--- config.mk ---
export PLATFORM = ihp-sg13g2
export DESIGN_NAME = dma_req_arb
export DESIGN_NICKNAME = d
export VERILOG_FILES = /design/src/rtl/dma_pkg.sv /design/src/rtl/dma_rr_pick.sv /design/src/rtl/dma_req_arb.sv
export SDC_FILE = /design/constraint.sdc
export NUM_CORES = 1
export LEC_CHECK = 0
export BUFFER_PORTS_ARGS = -buffer_cell sg13g2_buf_2
export CORE_AREA = 35 35 130 170
export DETAILED_ROUTE_END_ITERATION = 12
export DIE_AREA = 0 0 165 205
export PLACE_DENSITY = 0.78
export SLEW_MARGIN = 20
export SYNTH_ARGS = -nofsm -noshare
export SYNTH_HDL_FRONTEND = slang
export SYNTH_SLANG_ARGS = --single-unit
export TNS_END_PERCENT = 30
--- constraint.sdc ---
create_clock -name clk -period 0.9 [get_ports clk]
set_input_delay 0.18 -clock clk [delete_from_list [all_inputs] [get_ports clk]]
set_output_delay 0.18 -clock clk [all_outputs]
set_load 0.01 [all_outputs]
--- src/rtl/dma_pkg.sv ---
// Shared types and constants for the DMA subsystem arbiters.
// The optional DMA_ARB_WDOG_EN watchdog uses WDOG_MAX as its stall limit.
package dma_pkg;

  typedef enum logic [1:0] {
    IDLE = 2'd0,
    REQ  = 2'd1,
    DATA = 2'd2
  } arb_state_e;

  localparam int DMA_AW = 32;
  localparam int DMA_LW = 16;
  localparam int DMA_DW = 32;

  localparam logic [15:0] WDOG_MAX = 16'hFFFF;

  // Next round-robin index after id, wrapping to 0 at n.
  function automatic int rr_next(input int id, input int n);
    return (id + 1 >= n) ? 0 : id + 1;
  endfunction

endpackage

--- src/rtl/dma_rr_pick.sv ---
// Combinational round-robin picker: first set bit of req_i searching upward
// from ptr_i, wrapping modulo N. found_o is low when req_i is all zero.
module dma_rr_pick #(
  parameter int N  = 4,
  parameter int IW = (N > 1) ? $clog2(N) : 1
) (
  input  logic [N-1:0]  req_i,
  input  logic [IW-1:0] ptr_i,
  output logic [IW-1:0] idx_o,
  output logic          found_o
);

  int cand;

  always_comb begin
    idx_o   = '0;
    found_o = 1'b0;
    cand    = 0;
    for (int i = 0; i < N; i++) begin
      cand = int'(ptr_i) + i;
      if (cand >= N) cand = cand - N;
      if (!found_o && req_i[cand]) begin
        found_o = 1'b1;
        idx_o   = IW'(cand);
      end
    end
  end

endmodule

--- src/rtl/dma_req_arb.sv ---
// Round-robin sharing of one DMA engine between NUM_REQ requesters; the owner
// holds the engine from request acceptance to its last beat. Optional watchdog: DMA_ARB_WDOG_EN.
module dma_req_arb
  import dma_pkg::*;
#(
  parameter int NUM_REQ = 4,
  parameter int AW      = DMA_AW,
  parameter int LW      = DMA_LW,
  parameter int DW      = DMA_DW,
  parameter int BEW     = DW / 8,
  parameter int IW      = $clog2(NUM_REQ)
) (
  input  logic                  clk,
  input  logic                  rst_n,
  input  logic [NUM_REQ-1:0]    s_req,
  input  logic [NUM_REQ*AW-1:0] s_addr,
  input  logic [NUM_REQ*LW-1:0] s_len,
  input  logic [NUM_REQ-1:0]    s_dack,
  output logic [NUM_REQ-1:0]    s_ack,
  output logic [NUM_REQ-1:0]    s_dvld,
  output logic [NUM_REQ-1:0]    s_d_last,
  output logic [DW-1:0]         s_data,
  output logic [BEW-1:0]        s_be,
  output logic                  m_req,
  output logic [AW-1:0]         m_addr,
  output logic [LW-1:0]         m_len,
  output logic                  m_dack,
  input  logic                  m_ack,
  input  logic                  m_dvld,
  input  logic                  m_d_last,
  input  logic [DW-1:0]         m_data,
  input  logic [BEW-1:0]        m_be,
`ifdef DMA_ARB_WDOG_EN
  output logic                  wdog_err,
`endif
  output logic                  busy,
  output logic [IW-1:0]         gnt_id,
  output arb_state_e            dbg_state,
  output logic [IW-1:0]         dbg_rr_ptr
);

  // Handshakes: a request is accepted in a cycle with m_req & m_ack high; a
  // data beat moves in a cycle with m_dvld & m_dack high. Requesters hold
  // s_req/addr/len stable until they see s_ack.

  arb_state_e    state_q, state_d;
  logic [IW-1:0] gnt_q, gnt_d;
  logic [IW-1:0] rr_q, rr_d;
  logic [IW-1:0] pick_idx;
  logic          pick_found;
  logic [IW-1:0] rr_inc;
  logic          beat;

  dma_rr_pick #(
    .N  (NUM_REQ),
    .IW (IW)
  ) u_pick (
    .req_i   (s_req),
    .ptr_i   (rr_q),
    .idx_o   (pick_idx),
    .found_o (pick_found)
  );

  assign rr_inc = IW'(rr_next(int'(gnt_q), NUM_REQ));
  assign beat   = m_dvld & m_dack;

`ifdef DMA_ARB_WDOG_EN
  logic [15:0] wd_q, wd_d;
  logic        wd_timeout;

  assign wd_timeout = (state_q == DATA) && (wd_q == WDOG_MAX);
  assign wdog_err   = wd_timeout;

  always_comb begin
    wd_d = wd_q;
    if (state_q == REQ && state_d == DATA) begin
      wd_d = '0;
    end else if (state_q == DATA) begin
      if (beat)         wd_d = '0;
      else if (!m_dvld) wd_d = wd_q + 16'd1;
    end
  end

  always_ff @(posedge clk or negedge rst_n) begin
    if (!rst_n) wd_q <= '0;
    else        wd_q <= wd_d;
  end
`endif

  always_ff @(posedge clk or negedge rst_n) begin
    if (!rst_n) begin
      state_q <= IDLE;
      gnt_q   <= '0;
      rr_q    <= '0;
    end else begin
      state_q <= state_d;
      gnt_q   <= gnt_d;
      rr_q    <= rr_d;
    end
  end

  always_comb begin
    state_d = state_q;
    gnt_d   = gnt_q;
    rr_d    = rr_q;
    case (state_q)
      IDLE: begin
        if (pick_found) begin
          gnt_d   = pick_idx;
          state_d = REQ;
        end
      end
      REQ: begin
        // Acceptance wins over a same-cycle request drop: the engine took it.
        if (m_ack)               state_d = DATA;
        else if (!s_req[gnt_q])  state_d = IDLE;
      end
      DATA: begin
        if (beat && m_d_last) begin
          state_d = IDLE;
          rr_d    = rr_inc;
        end
`ifdef DMA_ARB_WDOG_EN
        if (wd_timeout) begin
          state_d = IDLE;
          rr_d    = rr_inc;
        end
`endif
      end
      default: state_d = IDLE;
    endcase
  end

  always_comb begin
    m_req    = 1'b0;
    m_addr   = '0;
    m_len    = '0;
    m_dack   = 1'b0;
    s_ack    = '0;
    s_dvld   = '0;
    s_d_last = '0;
    case (state_q)
      REQ: begin
        m_req        = 1'b1;
        m_addr       = s_addr[int'(gnt_q)*AW +: AW];
        m_len        = s_len[int'(gnt_q)*LW +: LW];
        s_ack[gnt_q] = m_ack;
      end
      DATA: begin
        s_dvld[gnt_q]   = m_dvld;
        s_d_last[gnt_q] = m_d_last;
        m_dack          = s_dack[gnt_q];
      end
      default: ;
    endcase
  end

  assign s_data     = m_data;
  assign s_be       = m_be;
  assign busy       = (state_q != IDLE);
  assign gnt_id     = gnt_q;
  assign dbg_state  = state_q;
  assign dbg_rr_ptr = rr_q;

endmodule
==> metrics.cfg, run 1 <==
[yosys]
ys_types=25
yosysWarnings=1
yosysSeqAreaShare_pct=7.826
yosys_register_bits=6
syn_area_per_cell_sq_um=17.39
synth_compound_gate_area_share_pct=2.560
synthXorXnorAreaFrac_pct=0
synth_cells=216
synth_ff_type=dfrbpq_1
synth_area_sq_um=3756
synth_comb_area_leader=multiplexers
synthMuxAreaShare_pct=52.17
synth-simple-area-share_pct=21.01
syn-num-nets=457

[clock_tree]
cts_buffers=3
path_clk_slew_ns=0.03
clock_sinks=6
cts_root_buffer=buf_4
clk_latency_ns=0.16
htree_num_levels=1
cts_max_path_buffers=2
cts_tree=done
cts.hold.buffers_added=0

[hold_path]
hp-class=in -> async

[sta]
final_period_minus_worst_setup_slack_ns=1.177
fin_worst_skew_ns=0.0002704
rsz0062_at_grt=yes
final_max_slew_viol_count=0
drv_fanout=0
setup_violations=67
hold_viol=0
fin_tns_setup_ns=-14.47
tightest_slew_ns=0.1344
slew_headroom_pct=94.64
fmax_mhz=849.9
finalWorstSetupSlack_ns=-0.2767
fin_crit_sh_pct=130.7

[floorplanning]
fp.dieW_um=165
rows=34
dieArea_sq_um=33830
core-area_sq_um=12150
nWellTaps=0
start_util_pct=30.90
ios=346
die_y_um=205

[job]
drv_cap=0

[setup_path]
crit_family=buffers and inverters
cp.arrival_ns=1.00
cp_num_buf_inv=3
start_kind=register
worstSetupPathType=reg -> out
startpoint=gnt_id[0]$_DFFE_PN0P_
r2r_start=gnt_id[0]$_DFFE_PN0P_
required_ns=0.72
worstSetupEndpointType=primary output
cp_cell_sequence=buf_8 > buf_16 > mux4_1 > and2_1 > buf_2
critPathSlowestCell=dfrbpq_2
r2r_slack_ns=-0.14
crit_path_max_incr_delay_ns=0.24
worstPathMaxFanout=7

[cells_and_area]
final_cell_mix=buf_2 (282), and2_1 (52), mux4_1 (50)
drive_gt1_share_pct=66.06
fillers=675
area_delta_synth_final_pct=77.49
fin_nets=734
ff_latch_area_sq_um=297.6
n_antenna_cell=0
final_core_util_pct=54.85
multi_input_comb_area_sq_um=2885
layout_commonest_cell=buf_2

[place]
place.gp.congestion=0.6542
place_hpwl_mm=19.77
port_buffers=273
post-place-ws_ns=-0.1604

[power_and_ir_drop]
internal_power_mw=5.253
ir_drop_mv=8.816
powerDensity_nw_per_um2=1211
seqPwrFrac_pct=8.1
power_mw=8.073
p_comb_share_pct=89.3
power_switching_mw=2.819
clkPwrFrac_pct=2.6
sw_frac_of_total_pct=34.92
leakagePower_nw=411.9

[grt]
antenna_found_initial=0
grt.overflow.total=0
grt_pass1_vias=2792
grt_max_degree=9
gr-usage-all-layers_pct=7.982
grt_pass1_wl_mm=27.31

[detailed_routing]
wl_mm=21.44
firstDrtPassIters=4
num_vias=2692
wl_per_cell_um=43.57
ant_nets=0
drt_iter0_drc=129
drc_errors=0
viasPerCell=5.472

[outcome]
violations=setup timing
outcome=finished with violations

worst reg2reg max path: cells and delay by family, from the launching register on:
family,cells,stage delay [ns]
DFF,1,0.24
and+or+nand+nor,2,0.16
muxes,2,0.42
buffers and inverters,1,0.11
flip-flops by register name, indices dropped and copies added, names as in the netlist:
name,cells
dbg_rr_ptr,2
dbg_state,2
gnt_id,2
final timing paths:
kind,endpoint,cells after the start
setup / recovery,m_addr[26],5
hold / removal,gnt_id[0]$_DFFE_PN0P_,1
setup reg to reg,dbg_rr_ptr[1]$_DFFE_PN0P_,5
hold reg to reg,dbg_rr_ptr[0]$_DFFE_PN0P_,1
max in group asynchronous,dbg_rr_ptr[1]$_DFFE_PN0P_,1
min in group clk,dbg_state[1]$_DFFE_PN0P_,3
timing repair:
| item | CTS | global route |
|---|---|---|
| endpoints found under the setup margin | 67 | 69 |
| pin swaps | 27 | 6 |
| gates resized for setup | 14 | 8 |
| setup buffers | 5 | 0 |
cell type report:
type,count,share of cell area [%]
clock buffers,4,0.7621
inverters,4,0.3266
multi-input cells,151,43.28
flip-flops and latches,6,4.464
repair buffers,327,51.17
cell usage after synthesis, types with 3 or more instances:
library cell / n / area (sq um)
a21oi_1: 4 / 36.29
nor2_1: 14 / 101.6
nand2_1: 6 / 43.55
mux4_1: 50 / 1905
nor3_1: 3 / 27.22
dfrbpq_1: 6 / 293.9
buf_16: 4 / 181.4
and2_1: 52 / 471.7
buf_1: 43 / 312.1
mux2_1: 3 / 54.43
nor2b_1: 4 / 36.29
buf_2: 6 / 54.43
inv_1: 4 / 21.77
per-layer routing:
metal   track usage (%)  wire, um
Metal3            12.63      9437
Metal4           0.2089       596
Metal2            19.76     11390
Metal5                0        10
power groups by stage:
stage                     Clock, mW  Combinational, mW  Sequential (mW)
after floorplan                   0               4.36            0.651
after global placement            0               6.62            0.657
after detailed placement          0               6.74            0.659
after CTS                     0.210               7.17            0.658
after global routing          0.230               7.61            0.667
final                         0.206               7.21            0.654
stage by stage:
stage	cells	area (sq um)	hold slack (ns)
after floorplan	216	3801	0.2770
after global placement	483	6354	0.3600
after detailed placement	483	6354	0.3600
after CTS	492	6617	0.2447
after global routing	492	6666	0.2423
final	492	6666	0.2458
cells by family after synthesis:
group / Yosys count
buffers and inverters: 59
DFF: 6
muxes: 53
and+or+nand+nor: 89
AOI/OAI and AO/OA: 9
No activity file was read; power rests on OpenSTA's default activity.
==> inputs of run 2 (changes only) <==
--- a/config.mk
+++ b/config.mk
@@ -5,11 +5,12 @@
 export SDC_FILE = /design/constraint.sdc
 export NUM_CORES = 1
 export LEC_CHECK = 0
-export BUFFER_PORTS_ARGS = -buffer_cell sg13g2_buf_2
+export BUFFER_PORTS_ARGS = -buffer_cell sg13g2_buf_4
 export CORE_AREA = 35 35 130 170
 export DETAILED_ROUTE_END_ITERATION = 12
 export DIE_AREA = 0 0 165 205
 export PLACE_DENSITY = 0.78
+export SKIP_CTS_REPAIR_TIMING = 1
 export SLEW_MARGIN = 20
 export SYNTH_ARGS = -nofsm -noshare
 export SYNTH_HDL_FRONTEND = slang
==> metrics.cfg, run 2 (synthesized netlist as in run 1, its figures left out) <==
[sta]
fin_crit_sh_pct=135.2  ; was 130.7%
fin_tns_setup_ns=-16.19  ; was -14.47 ns
setup_violations=69  ; was 67
finalWorstSetupSlack_ns=-0.3172  ; was -0.2767 ns
hold_viol=0  ; unchanged
drv_fanout=0  ; unchanged
hold_ws_ns=0.2225  ; was 0.2458 ns
slew_headroom_pct=93.67  ; was 94.64%
fin_worst_skew_ns=0.003999  ; was 0.0002704 ns
final_period_minus_worst_setup_slack_ns=1.217  ; was 1.177 ns
tightest_slew_ns=0.1588  ; was 0.1344 ns
final_max_slew_viol_count=0  ; unchanged
rsz0062_at_grt=yes  ; unchanged
fmax_mhz=821.5  ; was 849.9 MHz

[cells_and_area]
area_delta_synth_final_pct=121.4  ; was 77.49%
n_antenna_cell=0  ; unchanged
fin_nets=737  ; was 734
layout_commonest_cell=buf_4  ; was buf_2
drive_gt1_share_pct=67.47  ; was 66.06%
final_cell_mix=buf_4 (283), and2_1 (51), mux4_1 (50)  ; was buf_2 (282), and2_1 (52), mux4_1 (50)
fillers=564  ; was 675

[setup_path]
cpMostUsedCell=buf_4
worstSetupPathType=reg -> out  ; unchanged
r2r_start=gnt_id[0]$_DFFE_PN0P_  ; unchanged
endpoint=m_len[7]  ; was m_addr[26]
startpoint=gnt_id[0]$_DFFE_PN0P_  ; unchanged
worstSetupEndpointType=primary output  ; unchanged
cp.arrival_ns=1.04  ; was 1.00 ns
start_kind=register  ; unchanged
r2r_slack_ns=-0.17  ; was -0.14 ns
worstPathMaxFanout=7  ; unchanged
reg2reg_to=dbg_rr_ptr[1]$_DFFE_PN0P_  ; unchanged
critPathSlowestCell=dfrbpq_2  ; unchanged
crit_path_max_incr_delay_ns=0.26  ; was 0.24 ns
ff2ff_path_depth=5  ; unchanged
cp_cell_sequence=buf_8 > buf_4 > mux4_1 > and2_1 > buf_4  ; was buf_8 > buf_16 > mux4_1 > and2_1 > buf_2
required_ns=0.72  ; about the same

[hold_path]
hp-class=in -> async  ; unchanged

[place]
port_buffers=273  ; unchanged
place.gp.congestion=0.6508  ; was 0.6542
place_hpwl_mm=21.35  ; was 19.77 mm
post-place-ws_ns=-0.3656  ; was -0.1604 ns

[grt]
antenna_found_initial=0  ; unchanged
grt_pass1_vias=2970  ; was 2792
grt.overflow.total=0  ; unchanged
gr-usage-all-layers_pct=8.664  ; was 7.982%
grt_pass1_wl_mm=29.41  ; was 27.31 mm
grt_max_degree=9  ; unchanged

[power_and_ir_drop]
powerDensity_nw_per_um2=1109  ; was 1211 nW/um^2
leakagePower_nw=352.0  ; was 411.9 nW
ir_drop_mv=14.38  ; was 8.816 mV

[floorplanning]
ios=346  ; unchanged
nWellTaps=0  ; unchanged
start_util_pct=30.90  ; unchanged
core-area_sq_um=12150  ; unchanged
fp.dieW_um=165  ; unchanged
dieArea_sq_um=33830  ; unchanged
die_y_um=205  ; unchanged
rows=34  ; unchanged

[job]
drv_cap=0  ; unchanged

[clock_tree]
htree_num_levels=1  ; unchanged
clk_latency_ns=0.16  ; about the same
clock_sinks=6  ; unchanged
cts_tree=done  ; unchanged
cts_buffers=3  ; unchanged
cts_max_path_buffers=2  ; unchanged
path_clk_slew_ns=0.03  ; about the same
cts_root_buffer=buf_4  ; unchanged

[outcome]
violations=setup timing  ; unchanged
outcome=finished with violations  ; unchanged

[detailed_routing]
drt_iter0_drc=158  ; was 129
num_vias=2656  ; was 2692
viasPerCell=5.366  ; was 5.472
wl_mm=22.91  ; was 21.44 mm
ant_nets=0  ; unchanged
drc_errors=0  ; unchanged
wl_per_cell_um=46.29  ; was 43.57 um
firstDrtPassIters=4  ; unchanged

[run 2: changes by cell type in the layout (fill, tap and decap cells not counted), moves of 3 or more]
cell	delta
buf_2	-277
buf_4	+275
buf_8	+5
nor2_1	-3
nor2_2	+3
[run 2: routing by layer]
metal   vias up  wire length [um]  global-route usage [%]  share of wire [%]
Metal2     1220             12530                   21.00                 55
Metal3       51             10050                   13.86                 44
Metal1     1385                 -                       -                  -
Metal4        0               334                  0.4962                1.5
Metal5        -                 0                       0                  0
[run 2: area by class of cell]
class / instances / area [sq um] / share of cell area [%]
multi-input cells: 151 / 2898 / 34.85
flip-flops and latches: 6 / 299.4 / 3.600
inverters: 4 / 21.77 / 0.2618
repair buffers: 330 / 5046 / 60.68
clock buffers: 4 / 50.80 / 0.6110
[run 2: worst min path at each step]
stage,cells after the start,endpoint
floorplan,0,dbg_rr_ptr[0]$_DFFE_PN0P_
global placement,0,s_be[0]
finish,1,dbg_state[0]$_DFFE_PN0P_
CTS,1,dbg_rr_ptr[0]$_DFFE_PN0P_
detailed placement,0,s_be[0]
global route,1,dbg_state[0]$_DFFE_PN0P_
[run 2: stage by stage]
stage	total power, mW	std cells	utilization (%)	cell area (sq um)
floorplan	5.013	216	-	3801
global placement	8.134	485	64.66	7858
detailed placement	8.261	486	64.72	7865
CTS	8.489	490	65.14	7916
global route	9.695	495	68.42	8315
finish	9.220	495	68.42	8315
[run 2: critical path, delay by kind of cell (launching register included)]
| family | cells | cell delay (ns) |
|---|---|---|
| buf+inv | 3 | 0.30 |
| mux | 1 | 0.23 |
| simple gates | 1 | 0.08 |
| flops | 1 | 0.26 |
[run 2: power by group]
| part | switching [mW] | internal (mW) |
|---|---|---|
| clock network | 0.0725 | 0.134 |
| logic | 2.80 | 5.53 |
| registers | 0.127 | 0.557 |
==> inputs of run 3 (changes only) <==
--- a/config.mk
+++ b/config.mk
@@ -5,11 +5,12 @@
 export SDC_FILE = /design/constraint.sdc
 export NUM_CORES = 1
 export LEC_CHECK = 0
+export ABC_AREA = 1
 export BUFFER_PORTS_ARGS = -buffer_cell sg13g2_buf_4
-export CORE_AREA = 35 35 130 170
+export CORE_AREA = 35 35 127 166
 export DETAILED_ROUTE_END_ITERATION = 12
-export DIE_AREA = 0 0 165 205
-export PLACE_DENSITY = 0.78
+export DIE_AREA = 0 0 162 201
+export PLACE_DENSITY = 0.77
 export SKIP_CTS_REPAIR_TIMING = 1
 export SLEW_MARGIN = 20
 export SYNTH_ARGS = -nofsm -noshare
==> metrics.cfg, run 3 <==
[cells_and_area]
final_cell_mix=buf_4 (275), a22oi_1 (100), buf_1 (43)  ; was buf_4 (283), and2_1 (51), mux4_1 (50)
finalNonFillerCells=634  ; was 495
n_antenna_cell=0  ; unchanged
drive_gt1_share_pct=61.67  ; was 67.47%
area_delta_synth_final_pct=159.5  ; was 121.4%
fillers=550  ; was 564
fin_nets=877  ; was 737
layout_commonest_cell=buf_4  ; unchanged

[sta]
drv_fanout=0  ; unchanged
tightest_slew_ns=0.1833  ; was 0.1588 ns
fin_crit_sh_pct=138.4  ; was 135.2%
hold_viol=0  ; unchanged
final_max_slew_viol_count=0  ; unchanged
finalWorstSetupSlack_ns=-0.3453  ; was -0.3172 ns
final_period_minus_worst_setup_slack_ns=1.245  ; was 1.217 ns
slew_headroom_pct=92.69  ; was 93.67%
setup_violations=67  ; was 69
hold_ws_ns=0.2282  ; was 0.2225 ns
fmax_mhz=803.0  ; was 821.5 MHz
fin_worst_skew_ns=0.001486  ; was 0.003999 ns
rsz0062_at_grt=yes  ; unchanged

[grt]
gr-usage-all-layers_pct=9.886  ; was 8.664%
antenna_found_initial=0  ; unchanged
grt.overflow.total=0  ; unchanged
grt_max_degree=9  ; unchanged
grt_pass1_wl_mm=33.21  ; was 29.41 mm
grt_pass1_vias=3589  ; was 2970

[floorplanning]
core-area_sq_um=11440  ; was 12150 sq um
start_util_pct=27.83  ; was 30.90%
dieArea_sq_um=32560  ; was 33830 sq um
fp.dieW_um=162  ; was 165 um
ios=346  ; unchanged
die_y_um=201  ; was 205 um
rows=33  ; was 34
nWellTaps=0  ; unchanged

[detailed_routing]
drt_iter0_drc=374  ; was 158
wl_metal4_mm=1.353  ; was 334 um
wl_per_cell_um=40.34  ; was 46.29 um
wl_mm=25.57  ; was 22.91 mm
wl_metal2_mm=12.11  ; was 12.53 mm
firstDrtPassIters=4  ; unchanged
ant_nets=0  ; unchanged
viasPerCell=5.738  ; was 5.366
drc_errors=0  ; unchanged
metal3_length_mm=12.11  ; was 10.05 mm
num_vias=3638  ; was 2656

[setup_path]
worstSetupPathType=reg -> out  ; unchanged
crit_path_max_incr_delay_ns=0.21  ; was 0.26 ns
crit_family=buffers and inverters  ; unchanged
cp_num_buf_inv=4  ; was 3
required_ns=0.72  ; about the same
worstSetupEndpointType=primary output  ; unchanged
cp_cell_sequence=nor2_2 > buf_2 > buf_8 > buf_16 > a22oi_1 > a21oi_1 > buf_4  ; was buf_8 > buf_4 > mux4_1 > and2_1 > buf_4
worstPathMaxFanout=8  ; was 7
start_kind=register  ; unchanged
critPathSlowestCell=dfrbpq_2  ; unchanged
cp.arrival_ns=1.07  ; was 1.04 ns

[place]
place_hpwl_mm=23.21  ; was 21.35 mm
place.gp.congestion=0.6328  ; was 0.6508
post-place-ws_ns=-0.2041  ; was -0.3656 ns
port_buffers=273  ; unchanged
dp.cells=628  ; was 486

[yosys]
syn_area_per_cell_sq_um=9.822  ; was 17.39 sq um
syn-num-nets=565  ; was 457
synth_ff_type=dfrbpq_1  ; unchanged
synth_area_leaders=a22oi_1 (34%), a21oi_1 (14%), buf_1 (12%), dfrbpq_1 (9.2%), nand2_1 (6.6%)  ; was mux4_1 (51%), and2_1 (13%), buf_1 (8.3%), dfrbpq_1 (7.8%), buf_16 (4.8%)
yosysWarnings=1  ; unchanged
yosysMostFrequentCell=a22oi_1  ; was and2_1
ys_types=22  ; was 25
yosysTopAreaCellShare_pct=34.13  ; was 50.72%
synth_top_area_cell=a22oi_1  ; was mux4_1
synth_area_sq_um=3182  ; was 3756 sq um
yosysSeqAreaShare_pct=9.247  ; was 7.826%
synth_cells=324  ; was 216
yosys_register_bits=6  ; unchanged
synthTopCellsByCount=a22oi_1 (100), buf_1 (52), a21oi_1 (48)  ; was and2_1 (52), mux4_1 (50), buf_1 (43)
yosysChipArea_sq_um=3179

[hold_path]
hp-class=in -> async  ; unchanged

[clock_tree]
cts_max_path_buffers=2  ; unchanged
path_clk_slew_ns=0.03  ; about the same
cts_buffers=3  ; unchanged
cts_tree=done  ; unchanged
cts_root_buffer=buf_4  ; unchanged
clk_latency_ns=0.16  ; about the same
clock_sinks=6  ; unchanged
htree_num_levels=1  ; unchanged

[outcome]
violations=setup timing  ; unchanged
outcome=finished with violations  ; unchanged

[power_and_ir_drop]
leakagePower_nw=309.8  ; was 352.0 nW
ir_drop_mv=17.20  ; was 14.38 mV
powerDensity_nw_per_um2=1038  ; was 1109 nW/um^2

[job]
drv_cap=0  ; unchanged

run 3: changes by cell type after synthesis, moves of 5 or more:
cell	before	now
buf_2	6	11
a22oi_1	0	100
nor2_1	14	29
a21oi_1	4	48
and2_1	52	2
buf_1	43	52
mux4_1	50	0
inv_1	4	12
nand2_1	6	29
inv_2	0	6
nand2_2	1	9
run 3: where the power goes:
group / internal [mW] / switching [mW]
clock: 0.121 / 0.0629
combinational: 4.15 / 3.57
sequential: 0.562 / 0.102
total: 4.83 / 3.74
run 3: kinds of logic after synthesis:
logic type / count (synthesis) / share of synthesized area, %
AO/OA/AOI/OAI: 153 / 49.26
buffers and inverters: 82 / 19.86
AND/OR/NAND/NOR: 81 / 20.72
flip-flops: 6 / 9.247
XOR/XNOR: 2 / 0.9133
run 3: worst register-to-register path, stage by stage (launching register included):
cell and delay, ns:
dfrbpq_2 0.21, inv_2 0.05, nor2_2 0.12, buf_2 0.12, a22oi_1 0.06, nand2_1 0.05, nand3b_1 0.09, buf_4 0.10
o21ai_1 0.09
run 3: final timing paths:
check                      depth (start not counted)  slack [ns]                       from                         to
setup / recovery                                   7       -0.35      gnt_id[0]$_DFFE_PN0P_                  m_addr[1]
hold / removal                                     1        0.23                      rst_n   dbg_state[0]$_DFFE_PN0P_
max in group asynchronous                          1        0.65                      rst_n  dbg_rr_ptr[1]$_DFFE_PN0P_
hold reg to reg                                    3        0.42  dbg_rr_ptr[0]$_DFFE_PN0P_  dbg_rr_ptr[0]$_DFFE_PN0P_
setup reg to reg                                   8       -0.12      gnt_id[1]$_DFFE_PN0P_  dbg_rr_ptr[1]$_DFFE_PN0P_
min in group clk                                   3        0.25                      m_ack   dbg_state[0]$_DFFE_PN0P_
run 3: cell type report:
class	count	area, sq um	area share [%]
Inverter	18	117.9	1.428
Sequential cell	6	303.0	3.669
Clock buffer	3	43.55	0.5272
Timing Repair Buffer	371	5363	64.94
Multi-Input combinational cell	236	2431	29.44
run 3: per-stage QoR:
stage               area, sq um  TNS [ns]  total power [mW]  util, %
finish                     8259    -16.64             8.570    72.22
global route               8259    -20.84             9.142    72.22
CTS                        7862    -18.99             7.698    68.75
detailed placement         7818    -8.517             7.488    68.36
global placement           7818    -6.978             7.363    68.36
floorplan                  3366  -0.01982             3.660        -
run 3: metal layers:
metal   global-route usage, %  up-vias  share of wire (%)
Metal5                      0        -                  0
Metal4                 0.4968        0                5.3
Metal3                  16.68      169                 47
Metal2                  23.09     1686                 47
Metal1                      -     1783                  -
